Note: the PDK is modified. The flow below ran on IHP SG13G2 with a modified .lib file, in which the cells' delays, pin capacitances and power were randomly rescaled. The results are therefore not those of the original IHP SG13G2. The other PDK files (.lef, .gds, wire RC) are unchanged.

===== src/rtl/fpga_spi_cmd_tx.sv =====
// fpga_spi_cmd_tx: SPI command master for the FPGA configuration link.
// Serialises WORD_W-bit command words MSB first on spck/mosi framed by ncs.
// Optional miso capture is enabled by defining FPGA_SPI_CMD_TX_MISO_CAPTURE_EN;
// without it rx_word is tied to zero and miso is ignored.
module fpga_spi_cmd_tx #(
  parameter int WORD_W  = 16,
  parameter int CLK_DIV = 4,
  parameter int GAP_CYC = 2
) (
  input  logic              ck_1356meg,
  input  logic              nreset,
  input  logic              cmd_valid,
  output logic              cmd_ready,
  input  logic [WORD_W-1:0] cmd_word,
  output logic              spck,
  output logic              mosi,
  output logic              ncs,
  input  logic              miso,
  output logic              busy,
  output logic              done,
  output logic [WORD_W-1:0] rx_word
);

  localparam int BW = $clog2(WORD_W);
  localparam logic [7:0]    DIV_LAST = 8'(CLK_DIV - 1);
  localparam logic [7:0]    GAP_LAST = 8'(GAP_CYC - 1);
  localparam logic [BW-1:0] BIT_LAST = BW'(WORD_W - 1);

  typedef enum logic [2:0] {
    S_IDLE,
    S_LOW,
    S_HIGH,
    S_HOLD,
    S_GAP
  } state_t;

  state_t              state_q, state_d;
  logic [7:0]          divcnt_q, divcnt_d;
  logic [7:0]          gapcnt_q, gapcnt_d;
  logic [BW-1:0]       bitcnt_q, bitcnt_d;
  logic [WORD_W-1:0]   shreg_q, shreg_d;
  logic                spck_q, spck_d;
  logic                mosi_q, mosi_d;
  logic                ncs_q, ncs_d;
  logic                cmd_ready_q, cmd_ready_d;
  logic                busy_q, busy_d;
  logic                done_q, done_d;
`ifdef FPGA_SPI_CMD_TX_MISO_CAPTURE_EN
  logic [WORD_W-1:0]   rx_shreg_q, rx_shreg_d;
  logic [WORD_W-1:0]   rx_word_q, rx_word_d;
`endif

  // Next-state and registered-output logic for the frame sequencer.
  always_comb begin
    state_d     = state_q;
    divcnt_d    = divcnt_q;
    gapcnt_d    = gapcnt_q;
    bitcnt_d    = bitcnt_q;
    shreg_d     = shreg_q;
    spck_d      = spck_q;
    mosi_d      = mosi_q;
    ncs_d       = ncs_q;
    cmd_ready_d = cmd_ready_q;
    busy_d      = busy_q;
    done_d      = 1'b0;
`ifdef FPGA_SPI_CMD_TX_MISO_CAPTURE_EN
    rx_shreg_d  = rx_shreg_q;
    rx_word_d   = rx_word_q;
`endif
    case (state_q)
      S_IDLE: begin
        // cmd_word is only looked at here, so changes while busy are ignored.
        if (cmd_valid && cmd_ready_q) begin
          ncs_d       = 1'b0;
          mosi_d      = cmd_word[WORD_W-1];
          shreg_d     = cmd_word;
          cmd_ready_d = 1'b0;
          busy_d      = 1'b1;
          divcnt_d    = DIV_LAST;
          bitcnt_d    = BIT_LAST;
          state_d     = S_LOW;
        end
      end
      S_LOW: begin
        if (divcnt_q == 8'd0) begin
          spck_d   = 1'b1;
          divcnt_d = DIV_LAST;
          state_d  = S_HIGH;
`ifdef FPGA_SPI_CMD_TX_MISO_CAPTURE_EN
          rx_shreg_d = {rx_shreg_q[WORD_W-2:0], miso};
`endif
        end else begin
          divcnt_d = divcnt_q - 8'd1;
        end
      end
      S_HIGH: begin
        if (divcnt_q == 8'd0) begin
          spck_d   = 1'b0;
          divcnt_d = DIV_LAST;
          if (bitcnt_q == '0) begin
            state_d = S_HOLD;
          end else begin
            // mosi moves on the falling spck edge, giving a full half-period
            // of setup before the next rise.
            bitcnt_d = bitcnt_q - BW'(1);
            shreg_d  = shreg_q << 1;
            mosi_d   = shreg_q[WORD_W-2];
            state_d  = S_LOW;
          end
        end else begin
          divcnt_d = divcnt_q - 8'd1;
        end
      end
      S_HOLD: begin
        if (divcnt_q == 8'd0) begin
          ncs_d    = 1'b1;
          done_d   = 1'b1;
          mosi_d   = 1'b0;
          gapcnt_d = GAP_LAST;
          state_d  = S_GAP;
`ifdef FPGA_SPI_CMD_TX_MISO_CAPTURE_EN
          rx_word_d = rx_shreg_q;
`endif
        end else begin
          divcnt_d = divcnt_q - 8'd1;
        end
      end
      S_GAP: begin
        if (gapcnt_q == 8'd0) begin
          cmd_ready_d = 1'b1;
          busy_d      = 1'b0;
          state_d     = S_IDLE;
        end else begin
          gapcnt_d = gapcnt_q - 8'd1;
        end
      end
      default: begin
        state_d = S_IDLE;
      end
    endcase
  end

  // State register; reset forces idle line levels at once, even mid-frame.
  always_ff @(posedge ck_1356meg) begin
    if (!nreset) begin
      state_q     <= S_IDLE;
      divcnt_q    <= '0;
      gapcnt_q    <= '0;
      bitcnt_q    <= '0;
      shreg_q     <= '0;
      spck_q      <= 1'b0;
      mosi_q      <= 1'b0;
      ncs_q       <= 1'b1;
      cmd_ready_q <= 1'b1;
      busy_q      <= 1'b0;
      done_q      <= 1'b0;
`ifdef FPGA_SPI_CMD_TX_MISO_CAPTURE_EN
      rx_shreg_q  <= '0;
      rx_word_q   <= '0;
`endif
    end else begin
      state_q     <= state_d;
      divcnt_q    <= divcnt_d;
      gapcnt_q    <= gapcnt_d;
      bitcnt_q    <= bitcnt_d;
      shreg_q     <= shreg_d;
      spck_q      <= spck_d;
      mosi_q      <= mosi_d;
      ncs_q       <= ncs_d;
      cmd_ready_q <= cmd_ready_d;
      busy_q      <= busy_d;
      done_q      <= done_d;
`ifdef FPGA_SPI_CMD_TX_MISO_CAPTURE_EN
      rx_shreg_q  <= rx_shreg_d;
      rx_word_q   <= rx_word_d;
`endif
    end
  end

  assign cmd_ready = cmd_ready_q;
  assign spck      = spck_q;
  assign mosi      = mosi_q;
  assign ncs       = ncs_q;
  assign busy      = busy_q;
  assign done      = done_q;

`ifdef FPGA_SPI_CMD_TX_MISO_CAPTURE_EN
  assign rx_word = rx_word_q;
`else
  // Capture disabled: miso is deliberately left unconnected internally.
  logic unused_miso;
  assign unused_miso = miso;
  assign rx_word     = '0;
`endif

endmodule

===== config.mk =====
export PLATFORM = ihp-sg13g2
export DESIGN_NAME = fpga_spi_cmd_tx
export DESIGN_NICKNAME = d
export VERILOG_FILES = /design/src/rtl/fpga_spi_cmd_tx.sv
export SDC_FILE = /design/constraint.sdc
export NUM_CORES = 1
export LEC_CHECK = 0
export BUFFER_PORTS_ARGS = -buffer_cell sg13g2_buf_2
export CORE_UTILIZATION = 57
export CTS_BUF_LIST = sg13g2_buf_2
export DETAILED_ROUTE_END_ITERATION = 8
export HOLD_SLACK_MARGIN = 0.06
export LIB_FILES = /design/modified/sg13g2_stdcell_typ_1p20V_25C.lib
export PLACE_DENSITY_LB_ADDON = 0.05
export SKIP_LAST_GASP = 1
export SLEW_MARGIN = 20
export SYNTH_ARGS = -nofsm -noshare
export SYNTH_HDL_FRONTEND = slang
export SYNTH_SLANG_ARGS = --single-unit

===== constraint.sdc =====
create_clock -name ck_1356meg -period 1.4 [get_ports ck_1356meg]
set_input_delay 0.28 -clock ck_1356meg [delete_from_list [all_inputs] [get_ports ck_1356meg]]
set_output_delay 0.28 -clock ck_1356meg [all_outputs]
set_load 0.01 [all_outputs]

===== ihp-sg13g2_excerpts/config.mk =====
# From ihp-sg13g2/config.mk (excerpt)
# The design's config.mk overrides what is set with ?=.
export DONT_USE_CELLS += \
sg13g2_lgcp_1 \
sg13g2_sighold \
sg13g2_slgcp_1 \
sg13g2_dfrbp_2
export IO_PLACER_V ?= Metal2
export IO_PLACER_H ?= Metal3
export CORE_MARGIN ?= 17.5
export PLACE_DENSITY ?= 0.65
export MIN_ROUTING_LAYER    ?= Metal2
export MAX_ROUTING_LAYER    ?= Metal5

===== ihp-sg13g2_excerpts/tech.lef =====
# From ihp-sg13g2/lef/sg13g2_tech.lef (excerpt)
LAYER Metal2
  TYPE ROUTING ;
  DIRECTION VERTICAL ;
  PITCH 0.48 ;
  WIDTH 0.20 ;
END Metal2
LAYER Metal3
  TYPE ROUTING ;
  DIRECTION HORIZONTAL ;
  PITCH 0.42 ;
  WIDTH 0.20 ;
END Metal3
LAYER Metal4
  TYPE ROUTING ;
  DIRECTION VERTICAL ;
  PITCH 0.48 ;
  WIDTH 0.20 ;
END Metal4
LAYER Metal5
  TYPE ROUTING ;
  DIRECTION HORIZONTAL ;
  PITCH 0.42 ;
  WIDTH 0.20 ;
END Metal5
# From ihp-sg13g2/lef/sg13g2_stdcell.lef (excerpt)
SITE CoreSite
  CLASS CORE ;
  SIZE 0.48 BY 3.78 ;
END CoreSite

===== ihp-sg13g2_excerpts/setRC.tcl =====
# From ihp-sg13g2/setRC.tcl (excerpt)
# kohm/um and pF/um, for estimates until the routed wires are extracted.
set_layer_rc -layer Metal2 -resistance 2.53519E-03 -capacitance 1.69121E-04
set_layer_rc -layer Metal3 -resistance 1.54329E-03 -capacitance 1.82832E-04
set_layer_rc -layer Metal4 -resistance 6.31424E-04 -capacitance 1.66454E-04
set_layer_rc -layer Metal5 -resistance 6.84051E-04 -capacitance 8.57431E-05
set_wire_rc -signal -resistance 2.07259E-03 -capacitance 1.73072E-04
set_wire_rc -clock -resistance 2.48603E-03 -capacitance 1.44812E-04

===== ihp-sg13g2_excerpts/modified/cells.lib =====
/* modified .lib: these are not the original PDK's values */
/* An excerpt, not the whole library; the values are the modified ones that the flow read. Cells:
   for some kinds of gate, the type with the most total area after synthesis of the first run. It
   also covers part of the worst setup path after synthesis of the first run. Delay tables are given
   for some arcs of that path, cut to the rows and columns near its slews and loads. The other
   tables are samples, cut to their first index points. Other cells, attributes and tables are
   omitted. */
/* /design/modified/sg13g2_stdcell_typ_1p20V_25C.lib (modified) */
library (sg13g2_stdcell_typ_1p20V_25C) {
  delay_model : table_lookup;
  capacitive_load_unit (1,pf);
  leakage_power_unit : "1pW";
  time_unit : "1ns";
  voltage_unit : "1V";
  nom_voltage : 1.2;
  power_lut_template (POWER_7x7ds1) {
    variable_1 : input_transition_time;
    variable_2 : total_output_net_capacitance;
  }
  lu_table_template (TIMING_DELAY_7x7ds1) {
    variable_1 : input_net_transition;
    variable_2 : total_output_net_capacitance;
  }
  power_lut_template (passive_POWER_7x1ds1) {
    variable_1 : input_transition_time;
  }
  cell (sg13g2_a21oi_1) {
    area : 9.072;
    cell_leakage_power : 72.1205;
    pin (Y) {
      direction : "output";
      function : "!((A1*A2)+B1)";
      max_capacitance : 0.3;
      internal_power () {
        related_pin : "B1";
        rise_power (POWER_7x7ds1) {
          index_1 ("0.0186, 0.0966");
          index_2 ("0.001, 0.0234, 0.039");
          values ( \
            "0.00310874, 0.003729, 0.00367178", \
            "0.00302634, 0.00338401, 0.00345059" \
          );
        }
      }
    }
    pin (A1) {
      direction : "input";
      capacitance : 0.00352629;
    }
    pin (A2) {
      direction : "input";
      capacitance : 0.0035679;
    }
    pin (B1) {
      direction : "input";
      capacitance : 0.0033676;
    }
  }
  cell (sg13g2_a21oi_2) {
    area : 14.5152;
    pin (Y) {
      direction : "output";
      function : "!((A1*A2)+B1)";
      max_capacitance : 0.6;
      timing () {
        related_pin : "A2";
        timing_sense : negative_unate;
        timing_type : combinational;
        cell_rise (TIMING_DELAY_7x7ds1) {
          index_1 ("0.0966, 0.174");
          index_2 ("0.001, 0.0468");
          values ( \
            "0.0895454, 0.249496", \
            "0.10777, 0.281228" \
          );
        }
      }
    }
    pin (A1) {
      direction : "input";
      capacitance : 0.00680126;
    }
    pin (A2) {
      direction : "input";
      capacitance : 0.00711393;
    }
    pin (B1) {
      direction : "input";
      capacitance : 0.00659893;
    }
  }
  cell (sg13g2_and2_1) {
    area : 9.072;
    cell_leakage_power : 93.5748;
    pin (X) {
      direction : "output";
      function : "(A*B)";
      max_capacitance : 0.3;
      timing () {
        related_pin : "A";
        timing_sense : positive_unate;
        timing_type : combinational;
        cell_rise (TIMING_DELAY_7x7ds1) {
          index_1 ("0.0186, 0.0966");
          index_2 ("0.001, 0.0234");
          values ( \
            "0.078231, 0.159397", \
            "0.116215, 0.198529" \
          );
        }
      }
    }
    pin (A) {
      direction : "input";
      capacitance : 0.00236458;
    }
    pin (B) {
      direction : "input";
      capacitance : 0.00235859;
    }
  }
  cell (sg13g2_buf_1) {
    area : 7.2576;
    cell_leakage_power : 61.7775;
    pin (X) {
      direction : "output";
      function : "A";
      max_capacitance : 0.3;
    }
    pin (A) {
      direction : "input";
      capacitance : 0.0024671;
    }
  }
  cell (sg13g2_buf_2) {
    area : 9.072;
    pin (X) {
      direction : "output";
      function : "A";
      max_capacitance : 0.6;
      timing () {
        related_pin : "A";
        timing_sense : positive_unate;
        timing_type : combinational;
        cell_rise (TIMING_DELAY_7x7ds1) {
          index_1 ("0.0966, 0.174, 0.3294");
          index_2 ("0.001, 0.0468");
          values ( \
            "0.0972487, 0.171312", \
            "0.122442, 0.198046", \
            "0.158904, 0.238906" \
          );
        }
      }
    }
    pin (A) {
      direction : "input";
      capacitance : 0.00285499;
    }
  }
  cell (sg13g2_dfrbpq_1) {
    area : 48.9888;
    cell_leakage_power : 306.31;
    pin (Q) {
      direction : "output";
      function : "IQ";
      max_capacitance : 0.3;
      timing () {
        related_pin : "CLK";
        timing_sense : non_unate;
        timing_type : rising_edge;
        cell_fall (TIMING_DELAY_7x7ds1) {
          index_1 ("0.0186, 0.0966");
          index_2 ("0.001, 0.0234");
          values ( \
            "0.115714, 0.156838", \
            "0.143921, 0.18514" \
          );
        }
      }
    }
    pin (CLK) {
      direction : "input";
      capacitance : 0.00243732;
      internal_power () {
        rise_power (passive_POWER_7x1ds1) {
          index_1 ("0.0186, 0.0966");
          values ( \
            "0.0152446, 0.0147115" \
          );
        }
      }
    }
    pin (D) {
      direction : "input";
      capacitance : 0.00124927;
    }
    pin (RESET_B) {
      direction : "input";
      capacitance : 0.00447626;
    }
    ff (IQ,IQN) {
      clear : "RESET_B'";
      clocked_on : "CLK";
      next_state : "D";
    }
  }
  cell (sg13g2_inv_1) {
    area : 5.4432;
    cell_leakage_power : 24.5712;
    pin (Y) {
      direction : "output";
      function : "!(A)";
      max_capacitance : 0.3;
      timing () {
        related_pin : "A";
        timing_sense : negative_unate;
        timing_type : combinational;
        cell_rise (TIMING_DELAY_7x7ds1) {
          index_1 ("0.0186, 0.0966");
          index_2 ("0.001, 0.0234");
          values ( \
            "0.0176856, 0.0730113", \
            "0.0342567, 0.109546" \
          );
        }
      }
    }
    pin (A) {
      direction : "input";
      capacitance : 0.00367034;
    }
  }
  cell (sg13g2_mux2_1) {
    area : 18.144;
    cell_leakage_power : 135.486;
    pin (X) {
      direction : "output";
      function : "(!S*A0)+(S*A1)";
      max_capacitance : 0.3;
      timing () {
        related_pin : "A0";
        timing_sense : positive_unate;
        timing_type : combinational;
        cell_rise (TIMING_DELAY_7x7ds1) {
          index_1 ("0.0186, 0.0966");
          index_2 ("0.001, 0.0234");
          values ( \
            "0.0590995, 0.111927", \
            "0.0856657, 0.138743" \
          );
        }
      }
      internal_power () {
        related_pin : "S";
        rise_power (POWER_7x7ds1) {
          index_1 ("0.0186, 0.0966, 0.174");
          index_2 ("0.001, 0.0234, 0.039");
          values ( \
            "0.00662604, 0.00690388, 0.00692396", \
            "0.00655936, 0.00682311, 0.00686574", \
            "0.00653659, 0.00674865, 0.00679362" \
          );
        }
      }
    }
    pin (A0) {
      direction : "input";
      capacitance : 0.00308641;
    }
    pin (A1) {
      direction : "input";
      capacitance : 0.00320192;
    }
    pin (S) {
      direction : "input";
      capacitance : 0.00560584;
    }
  }
  cell (sg13g2_nand2_1) {
    area : 7.2576;
    cell_leakage_power : 49.5598;
    pin (Y) {
      direction : "output";
      function : "!(A*B)";
      max_capacitance : 0.3;
    }
    pin (A) {
      direction : "input";
      capacitance : 0.00305909;
    }
    pin (B) {
      direction : "input";
      capacitance : 0.00315681;
    }
  }
  cell (sg13g2_nand3_1) {
    area : 9.072;
    pin (Y) {
      direction : "output";
      function : "!(A*B*C)";
      max_capacitance : 0.3;
      timing () {
        related_pin : "B";
        timing_sense : negative_unate;
        timing_type : combinational;
        cell_fall (TIMING_DELAY_7x7ds1) {
          index_1 ("0.0186, 0.0966");
          index_2 ("0.001, 0.0234, 0.039");
          values ( \
            "0.0623783, 0.220712, 0.329523", \
            "0.0927821, 0.260986, 0.370346" \
          );
        }
      }
    }
    pin (A) {
      direction : "input";
      capacitance : 0.00305256;
    }
    pin (B) {
      direction : "input";
      capacitance : 0.00319006;
    }
    pin (C) {
      direction : "input";
      capacitance : 0.00315792;
    }
  }
  cell (sg13g2_nor2_1) {
    area : 7.2576;
    cell_leakage_power : 38.974;
    pin (Y) {
      direction : "output";
      function : "!(A+B)";
      max_capacitance : 0.3;
    }
    pin (A) {
      direction : "input";
      capacitance : 0.0026758;
    }
    pin (B) {
      direction : "input";
      capacitance : 0.00256877;
    }
  }
  cell (sg13g2_nor4_2) {
    area : 21.7728;
    pin (Y) {
      direction : "output";
      function : "!(A+B+C+D)";
      max_capacitance : 0.6;
      timing () {
        related_pin : "A";
        timing_sense : negative_unate;
        timing_type : combinational;
        cell_rise (TIMING_DELAY_7x7ds1) {
          index_1 ("0.0186, 0.0966, 0.174");
          index_2 ("0.001, 0.0468");
          values ( \
            "0.130109, 0.451753", \
            "0.159892, 0.48218", \
            "0.179377, 0.505035" \
          );
        }
      }
    }
    pin (A) {
      direction : "input";
      capacitance : 0.00506781;
    }
    pin (B) {
      direction : "input";
      capacitance : 0.0050311;
    }
    pin (C) {
      direction : "input";
      capacitance : 0.00499141;
    }
    pin (D) {
      direction : "input";
      capacitance : 0.00486989;
    }
  }
  cell (sg13g2_o21ai_1) {
    area : 9.072;
    cell_leakage_power : 56.988;
    pin (Y) {
      direction : "output";
      function : "!((A1+A2)*B1)";
      max_capacitance : 0.3;
      timing () {
        related_pin : "A1";
        timing_sense : negative_unate;
        timing_type : combinational;
        cell_rise (TIMING_DELAY_7x7ds1) {
          index_1 ("0.0186, 0.0966, 0.174");
          index_2 ("0.001, 0.0234");
          values ( \
            "0.0775361, 0.259407", \
            "0.110604, 0.296997", \
            "0.132105, 0.329167" \
          );
        }
      }
    }
    pin (A1) {
      direction : "input";
      capacitance : 0.0032704;
    }
    pin (A2) {
      direction : "input";
      capacitance : 0.00324038;
    }
    pin (B1) {
      direction : "input";
      capacitance : 0.00311334;
    }
  }
  cell (sg13g2_or4_1) {
    area : 14.5152;
    cell_leakage_power : 79.4298;
    pin (X) {
      direction : "output";
      function : "(A+B+C+D)";
      max_capacitance : 0.3;
      timing () {
        related_pin : "A";
        timing_sense : positive_unate;
        timing_type : combinational;
        cell_rise (TIMING_DELAY_7x7ds1) {
          index_1 ("0.0186, 0.0966");
          index_2 ("0.001, 0.0234");
          values ( \
            "0.055391, 0.112497", \
            "0.0907166, 0.147697" \
          );
        }
      }
    }
    pin (A) {
      direction : "input";
      capacitance : 0.00297603;
    }
    pin (B) {
      direction : "input";
      capacitance : 0.00287172;
    }
    pin (C) {
      direction : "input";
      capacitance : 0.00283405;
    }
    pin (D) {
      direction : "input";
      capacitance : 0.00273963;
    }
  }
  cell (sg13g2_tiehi) {
    area : 7.2576;
    cell_leakage_power : 34.8397;
    pin (L_HI) {
      direction : "output";
      function : "1";
    }
  }
}

Results with the modified .lib:
# Use of the excerpt's cells after synthesis of the first run
# synth_cell_usage
cell_type	n	area_um2
dfrbpq_1	44	2155.5
mux2_1	19	344.7
a21oi_1	32	290.3
o21ai_1	26	235.9
nand2_1	29	210.5
buf_1	27	196.0
nor2_1	19	137.9
nand3_1	9	81.6
and2_1	8	72.6
or4_1	4	58.1
inv_1	10	54.4
nor4_2	2	43.5
buf_2	4	36.3
a21oi_2	2	29.0
tiehi	1	7.3
other types (13)	53	522.4
total	289	4476.0

# Cell delays on the worst setup path before layout of the first run
# Ideal clock, no wire load.
# synth_path_start
path_kind	register -> register
launch_clk_at_ns	0.0000
# synth_arcs
cell_type	arc	edge_in_out	input_slew_ns	fanout	load_cap_pF	cell_delay_ns	t_out_ns
dfrbpq_1	CLK->Q	rise->fall	0.0000	6	0.0205	0.1448	0.1448
nor4_2	A->Y	fall->rise	0.0528	3	0.0097	0.2043	0.3491
nand4_1	B->Y	rise->fall	0.1694	1	0.0070	0.1952	0.5442
a21oi_2	A2->Y	fall->rise	0.1504	7	0.0183	0.1663	0.7106
buf_2	A->X	rise->rise	0.1266	10	0.0310	0.1560	0.8665
nand3_1	B->Y	rise->fall	0.0788	1	0.0035	0.1044	0.9710
a21oi_1	A2->Y	fall->rise	0.0708	1	0.0012	0.0858	1.0568
# synth_path_end
arrival_ns	1.0568
t_required_ns	1.3033
slack_ns	0.2465

Results with the modified .lib:
==> flow_metrics.tcl, run 1 <==
set metrics [dict create \
    grt_pass1_wl_mm 12.2 \
    drt_iter0_markers 96 \
    syn2layout_area_growth_pct 17.0 \
    cap_violations 0 \
    critPathRequiredTime_ns 1.58 \
    vias 2053 \
    dr.pass1.iters 4 \
    hold_viol_final 0 \
    ys_types 28 \
    finalHoldWorstSlack_ns 0.202 \
    worstMarginPinSlew_ns 0.326 \
    dieArea_um2 15300 \
    rsz0062_at_grt "yes" \
    yosys_register_bits 44 \
    final_cells 379 \
    clock_latency_ns 0.27 \
    rows 23 \
    fanout_violations 0 \
    clk_pin_slew_worst_paths_ns 0.07 \
    metal4_length_um 100 \
    grt_max_degree 9 \
    p_leak_nw 101 \
    min_path_cells 3 \
    whs_endpoint "shreg_q[0]" \
    die_w_um 124 \
    worstHoldStart "cmd_word[0]" \
    routedWlPerCell_um 19.7 \
    crit_arrival_ns 1.48 \
    ff2ff_setup_slack_ns 0.09 \
    rr_endpoint "gapcnt_q[0]" \
    syn_inst 289 \
    clockBufferDepth 2 \
    start_util 0.583 \
    portBuffers 24 \
    gp_congestion 0.478 \
    synth_top_area_share 0.482 \
    die_h_um 124 \
    start_kind "flop" \
    via_per_inst 5.42 \
    grt-ovfl-total 0 \
    slew_violations 0 \
    grt_usage 0.0687 \
    nets 397 \
    layout_worst_path_cycle_share 0.933 \
    register_area_um2 2160 \
    ir_drop_mv 6.58 \
    cp-end-kind "flop" \
    skew_ns 0.00965 \
    yosysMostFrequentCell "dfrbpq_1" \
    power_mw 4.68 \
    crit_type "flop to flop" \
    htreeDepth 3 \
    drc 0 \
    layout-drive-gt1-share 0.132 \
    ios 42 \
    diodes 0 \
    synthTopCellsByCount "44 x dfrbpq_1, 32 x a21oi_1, 29 x nand2_1" \
    fin_crit_ns 1.31 \
    fill_cells 409 \
    rr_startpoint "state_q[0]" \
    antenna_found_initial 0 \
    ant_nets 0 \
    routed_wl_mm 7.46 \
    cts_sinks 44 \
    synth_area_leaders "dfrbpq_1 48%, mux2_1 7.7%, a21oi_1 6.5%" \
    placed_cell_area_um2 5090 \
    wl_metal3_mm 3.05 \
    cts-root-buf "buf_2" \
    hpwl_mm 5.70 \
    top_layer_used "Metal4" \
    hold_path.class "primary input to flop" \
    grt_pass1_vias 2048 \
    ys_seq_area_frac 0.482 \
    taps 0 \
    wirelength_metal2_mm 4.31 \
    synthFlopType "dfrbpq_1" \
    powerDensity_nw_per_um2 895 \
    dpl.cell_count 365 \
    setup_violations 0 \
    hold_buffers 0 \
    yosys_warnings 1 \
    yosys.area.top_type "dfrbpq_1" \
    slew_headroom 0.870 \
    run_status "finished clean" \
    syn_area_um2 4480 \
    fin_util 0.682 \
    multi_input_area_um2 2040 \
    crit_fanout 8 \
    worstRegToRegCells 6 \
    final_area_um2 5240 \
    fmax_mhz 765 \
    core_um2 7680 \
    synth.avg_cell_area_um2 15.5 \
    numCtsBuffers 9 \
    cts_tree "done" \
]
==> worst max-delay path by stage <==
stage                startpoint     endpoint  slack, ns  cells after the start
CTS                  state_q[0]  gapcnt_q[6]       0.07                      5
floorplan           divcnt_q[3]   shreg_q[0]       0.25                      6
detailed placement   state_q[0]  gapcnt_q[6]       0.08                      5
global route         state_q[0]  gapcnt_q[0]      -0.05                      6
finish               state_q[0]  gapcnt_q[0]       0.09                      6
global placement     state_q[0]  gapcnt_q[6]       0.09                      5
==> critical path, cell delays in order, from the launching register on <==
cell	delay, ns
dfrbpq_1	0.19
nor2_2	0.21
nand2_1	0.29
o21ai_1	0.22
buf_2	0.16
o21ai_1	0.08
nor2_1	0.07
==> logic make-up (layout without fill, tap and decap cells) <==
kind of cell | Yosys count | count (layout) | share of synthesized area
AO/OA/AOI/OAI | 65 | 65 | 0.137
buffers and inverters | 41 | 73 | 0.0640
flip-flops | 44 | 44 | 0.482
other | 2 | 60 | 0.00324
multiplexers | 19 | 19 | 0.0770
AND/OR/NAND/NOR | 118 | 118 | 0.237
==> metrics by stage <==
step / worst slack [ns] / setup TNS [ns]
floorplan: 0.247 / 0
global placement: 0.0935 / 0
detailed placement: 0.0819 / 0
CTS: 0.0726 / 0
global route: -0.0498 / -0.0498
finish: 0.0933 / 0
==> what timing repair did <==
action / 4_1_cts / 5_1_grt
setup buffers: 0 / 1
resized for setup: 0 / 2
setup endpoints to repair: 0 / 10
==> cells in the final DEF, fill, tap and decap left out, drive strengths merged, types with 3 or more instances in the layout <==
master  netlist  routed
nor3          8       8
tielo         1      16
nand4         3       3
dfrbpq       44      44
or4           4       4
nor2         20      20
o21ai        26      26
and2          8       8
nand2b       18      18
a21oi        34      34
nand2        29      29
buf          31      63
mux2         19      19
a22oi         4       4
nor4          9       9
nor2b         4       4
tiehi         1      44
nand3         9       9
inv          10      10
or2           3       3
==> sequential cells by signal, summed over array words and instances, names as in the netlist <==
signal	flops
divcnt_q	8
done	1
busy	1
shreg_q	15
ncs	1
cmd_ready	1
spck	1
gapcnt_q	8
mosi	1
bitcnt_q	4
state_q	3
==> layer usage <==
metal   track usage  vias to the layer above
Metal5            0                        -
Metal4            0                        0
Metal3       0.0972                       28
Metal2        0.190                      892
Metal1            -                     1133
==> cell type report <==
cell class / instances / share of cell area
clock buffer: 13 / 0.0225
inverter: 10 / 0.0104
tie: 60 / 0.0832
timing repair buffer: 50 / 0.0825
sequential: 44 / 0.412
multi-input combinational: 202 / 0.390
==> where the power goes <==
group / internal, mW / total, mW / switching (mW)
sequential: 2.83 / 2.97 / 0.139
clock: 0.222 / 0.476 / 0.254
combinational: 0.592 / 1.24 / 0.648
total: 3.64 / 4.68 / 1.04
(Power assumes the default switching activity.)
==> inputs of run 2 (changes only) <==
--- a/config.mk
+++ b/config.mk
@@ -11,7 +11,7 @@
 export DETAILED_ROUTE_END_ITERATION = 8
 export HOLD_SLACK_MARGIN = 0.06
 export LIB_FILES = /design/modified/sg13g2_stdcell_typ_1p20V_25C.lib
-export PLACE_DENSITY_LB_ADDON = 0.05
+export PLACE_DENSITY = 0.89
 export SKIP_LAST_GASP = 1
 export SLEW_MARGIN = 20
 export SYNTH_ARGS = -nofsm -noshare
Results with the modified .lib:
==> run 2 against run 1 <==
Sequential power about the same. Clock power about the same. Final cell count down 0.79%. Global-route usage up 0.35 points. Largest power group unchanged. Sequential share of layout area up 0.071 points. Non-clock buffer count down 3. First-iteration DRC count down 1.0%. Fmax up 1.1%. Highest routed layer is now Metal5. Sequential cell count unchanged. Worst setup slack better by 0.014 ns. Worst hold slack worse by 0.0010 ns.
==> flow_metrics.tcl, run 2 (synthesis gave the netlist of run 1 again) <==
set metrics [dict create \
    start_util 0.583 \
    cts_sinks 44 \
    layout-drive-gt1-share 0.136 \
    powerDensity_nw_per_um2 901 \
    rr_endpoint "shreg_q[11]" \
    ant_nets 0 \
    syn2layout_area_growth_pct 16.8 \
    cts_tree "done" \
    worstMarginPinSlew_ns 0.361 \
    grt_max_degree 9 \
    drt_iter0_markers 95 \
    grt-ovfl-total 0 \
    slew_headroom 0.856 \
    grt_usage 0.0722 \
    rsz0062_at_grt "yes" \
    clockBufferDepth 2 \
    use_metal2 0.200 \
    fmax_mhz 774 \
    fin_util 0.681 \
    via_per_inst 5.60 \
    hold_path.class "primary input to flop" \
    cts-root-buf "buf_2" \
    fin_crit_ns 1.29 \
    metal4_usage 0 \
    hold_buffers 0 \
    run_status "finished clean" \
    gp_congestion 0.474 \
    fin_ws_ns 0.107 \
    rows 23 \
    whs_endpoint "shreg_q[0]" \
    crit_arrival_ns 1.46 \
    die_w_um 124 \
    worstRegToRegCells 7 \
    dp_worst_setup_slack_ns 0.0363 \
    ff2ff_setup_slack_ns 0.11 \
    fanout_violations 0 \
    ir_drop_mv 7.18 \
    grt_pass1_wl_mm 12.7 \
    clk_pin_slew_worst_paths_ns 0.07 \
    dr.pass1.iters 4 \
    p_leak_nw 103 \
    layout_worst_path_cycle_share 0.923 \
    worstHoldStart "cmd_word[0]" \
    die_h_um 124 \
    critPathRequiredTime_ns 1.57 \
    ios 42 \
    cap_violations 0 \
    hold_viol_final 0 \
    largest_reg_flops 15 \
    skew_ns 0.00523 \
    cp-end-kind "flop" \
    regMostFlops "shreg_q" \
    hpwl_mm 5.97 \
    rr_startpoint "divcnt_q[3]" \
    setup_violations 0 \
    final_cell_mix "44 x dfrbpq_1, 44 x tiehi, 41 x buf_2, 32 x a21oi_1, 29 x nand2_1" \
    nets 394 \
    routed_wl_mm 7.85 \
    grt_use_metal3 0.102 \
    crit_type "flop to flop" \
    numCtsBuffers 9 \
    slew_violations 0 \
    grt_pass1_vias 2134 \
    crit_fanout 7 \
    top_usage_layer "Metal2" \
    taps 0 \
    min_path_cells 3 \
    reg_top3 "shreg_q (15), divcnt_q (8), gapcnt_q (8)" \
    vias 2106 \
    antenna_found_initial 0 \
    drc 0 \
    htreeDepth 3 \
    clock_latency_ns 0.27 \
    diodes 0 \
    core_um2 7680 \
    routedWlPerCell_um 20.9 \
    dieArea_um2 15300 \
    portBuffers 24 \
    start_kind "flop" \
]
[run 2: worst max-delay path by stage]
| stage | startpoint | endpoint | cells past startpoint |
|---|---|---|---|
| final | divcnt_q[3] | shreg_q[11] | 7 |
| after global routing | state_q[0] | gapcnt_q[6] | 5 |
| after CTS | divcnt_q[3] | shreg_q[2] | 6 |
| after detailed placement | divcnt_q[3] | shreg_q[9] | 6 |
| after global placement | divcnt_q[3] | shreg_q[2] | 6 |
| after floorplan | divcnt_q[3] | shreg_q[0] | 6 |
[run 2: repair_timing]
action / in CTS / in global routing
resized for setup: 0 / 5
setup buffers: 0 / 3
endpoints found under the setup margin: 0 / 22
[run 2: report_power, final]
part	internal, mW	switching [mW]
sequential	2.83	0.154
clock	0.222	0.255
combinational	0.599	0.653
total	3.65	1.06
[run 2: per-stage QoR]
stage	instance area (um2)	TNS [ns]	cells	hold WS, ns	total power, mW
after floorplan	4900	0	347	0.223	3.90
after CTS	5160	0	373	0.189	4.67
after global placement	5040	0	360	0.232	4.16
after global routing	5230	-0.0331	376	0.172	4.94
final	5230	0	376	0.201	4.71
after detailed placement	5040	0	360	0.253	4.21
[run 2: per-layer routing]
| metal | vias up | part of all wire | routed length, um |
|---|---|---|---|
| Metal5 | - | 0.0024 | 19 |
| Metal4 | 2 | 0.036 | 283 |
| Metal3 | 55 | 0.40 | 3170 |
| Metal2 | 923 | 0.56 | 4380 |
| Metal1 | 1126 | - | - |
[run 2: layout make-up]
class	instances	area, um2
fillers	392	2450
inverters	10	54.4
flip-flops and latches	44	2160
clock buffers	13	118
multi-input cells	202	2040
tie cells	60	435
repair buffers	47	423
[run 2: worst max-delay path, cell delays in order (launching register included)]
cell	delay, ns
dfrbpq_1	0.18
nor4_2	0.23
nand4_1	0.22
a21oi_2	0.13
buf_8	0.11
buf_1	0.12
nand2_1	0.10
a21oi_1	0.11
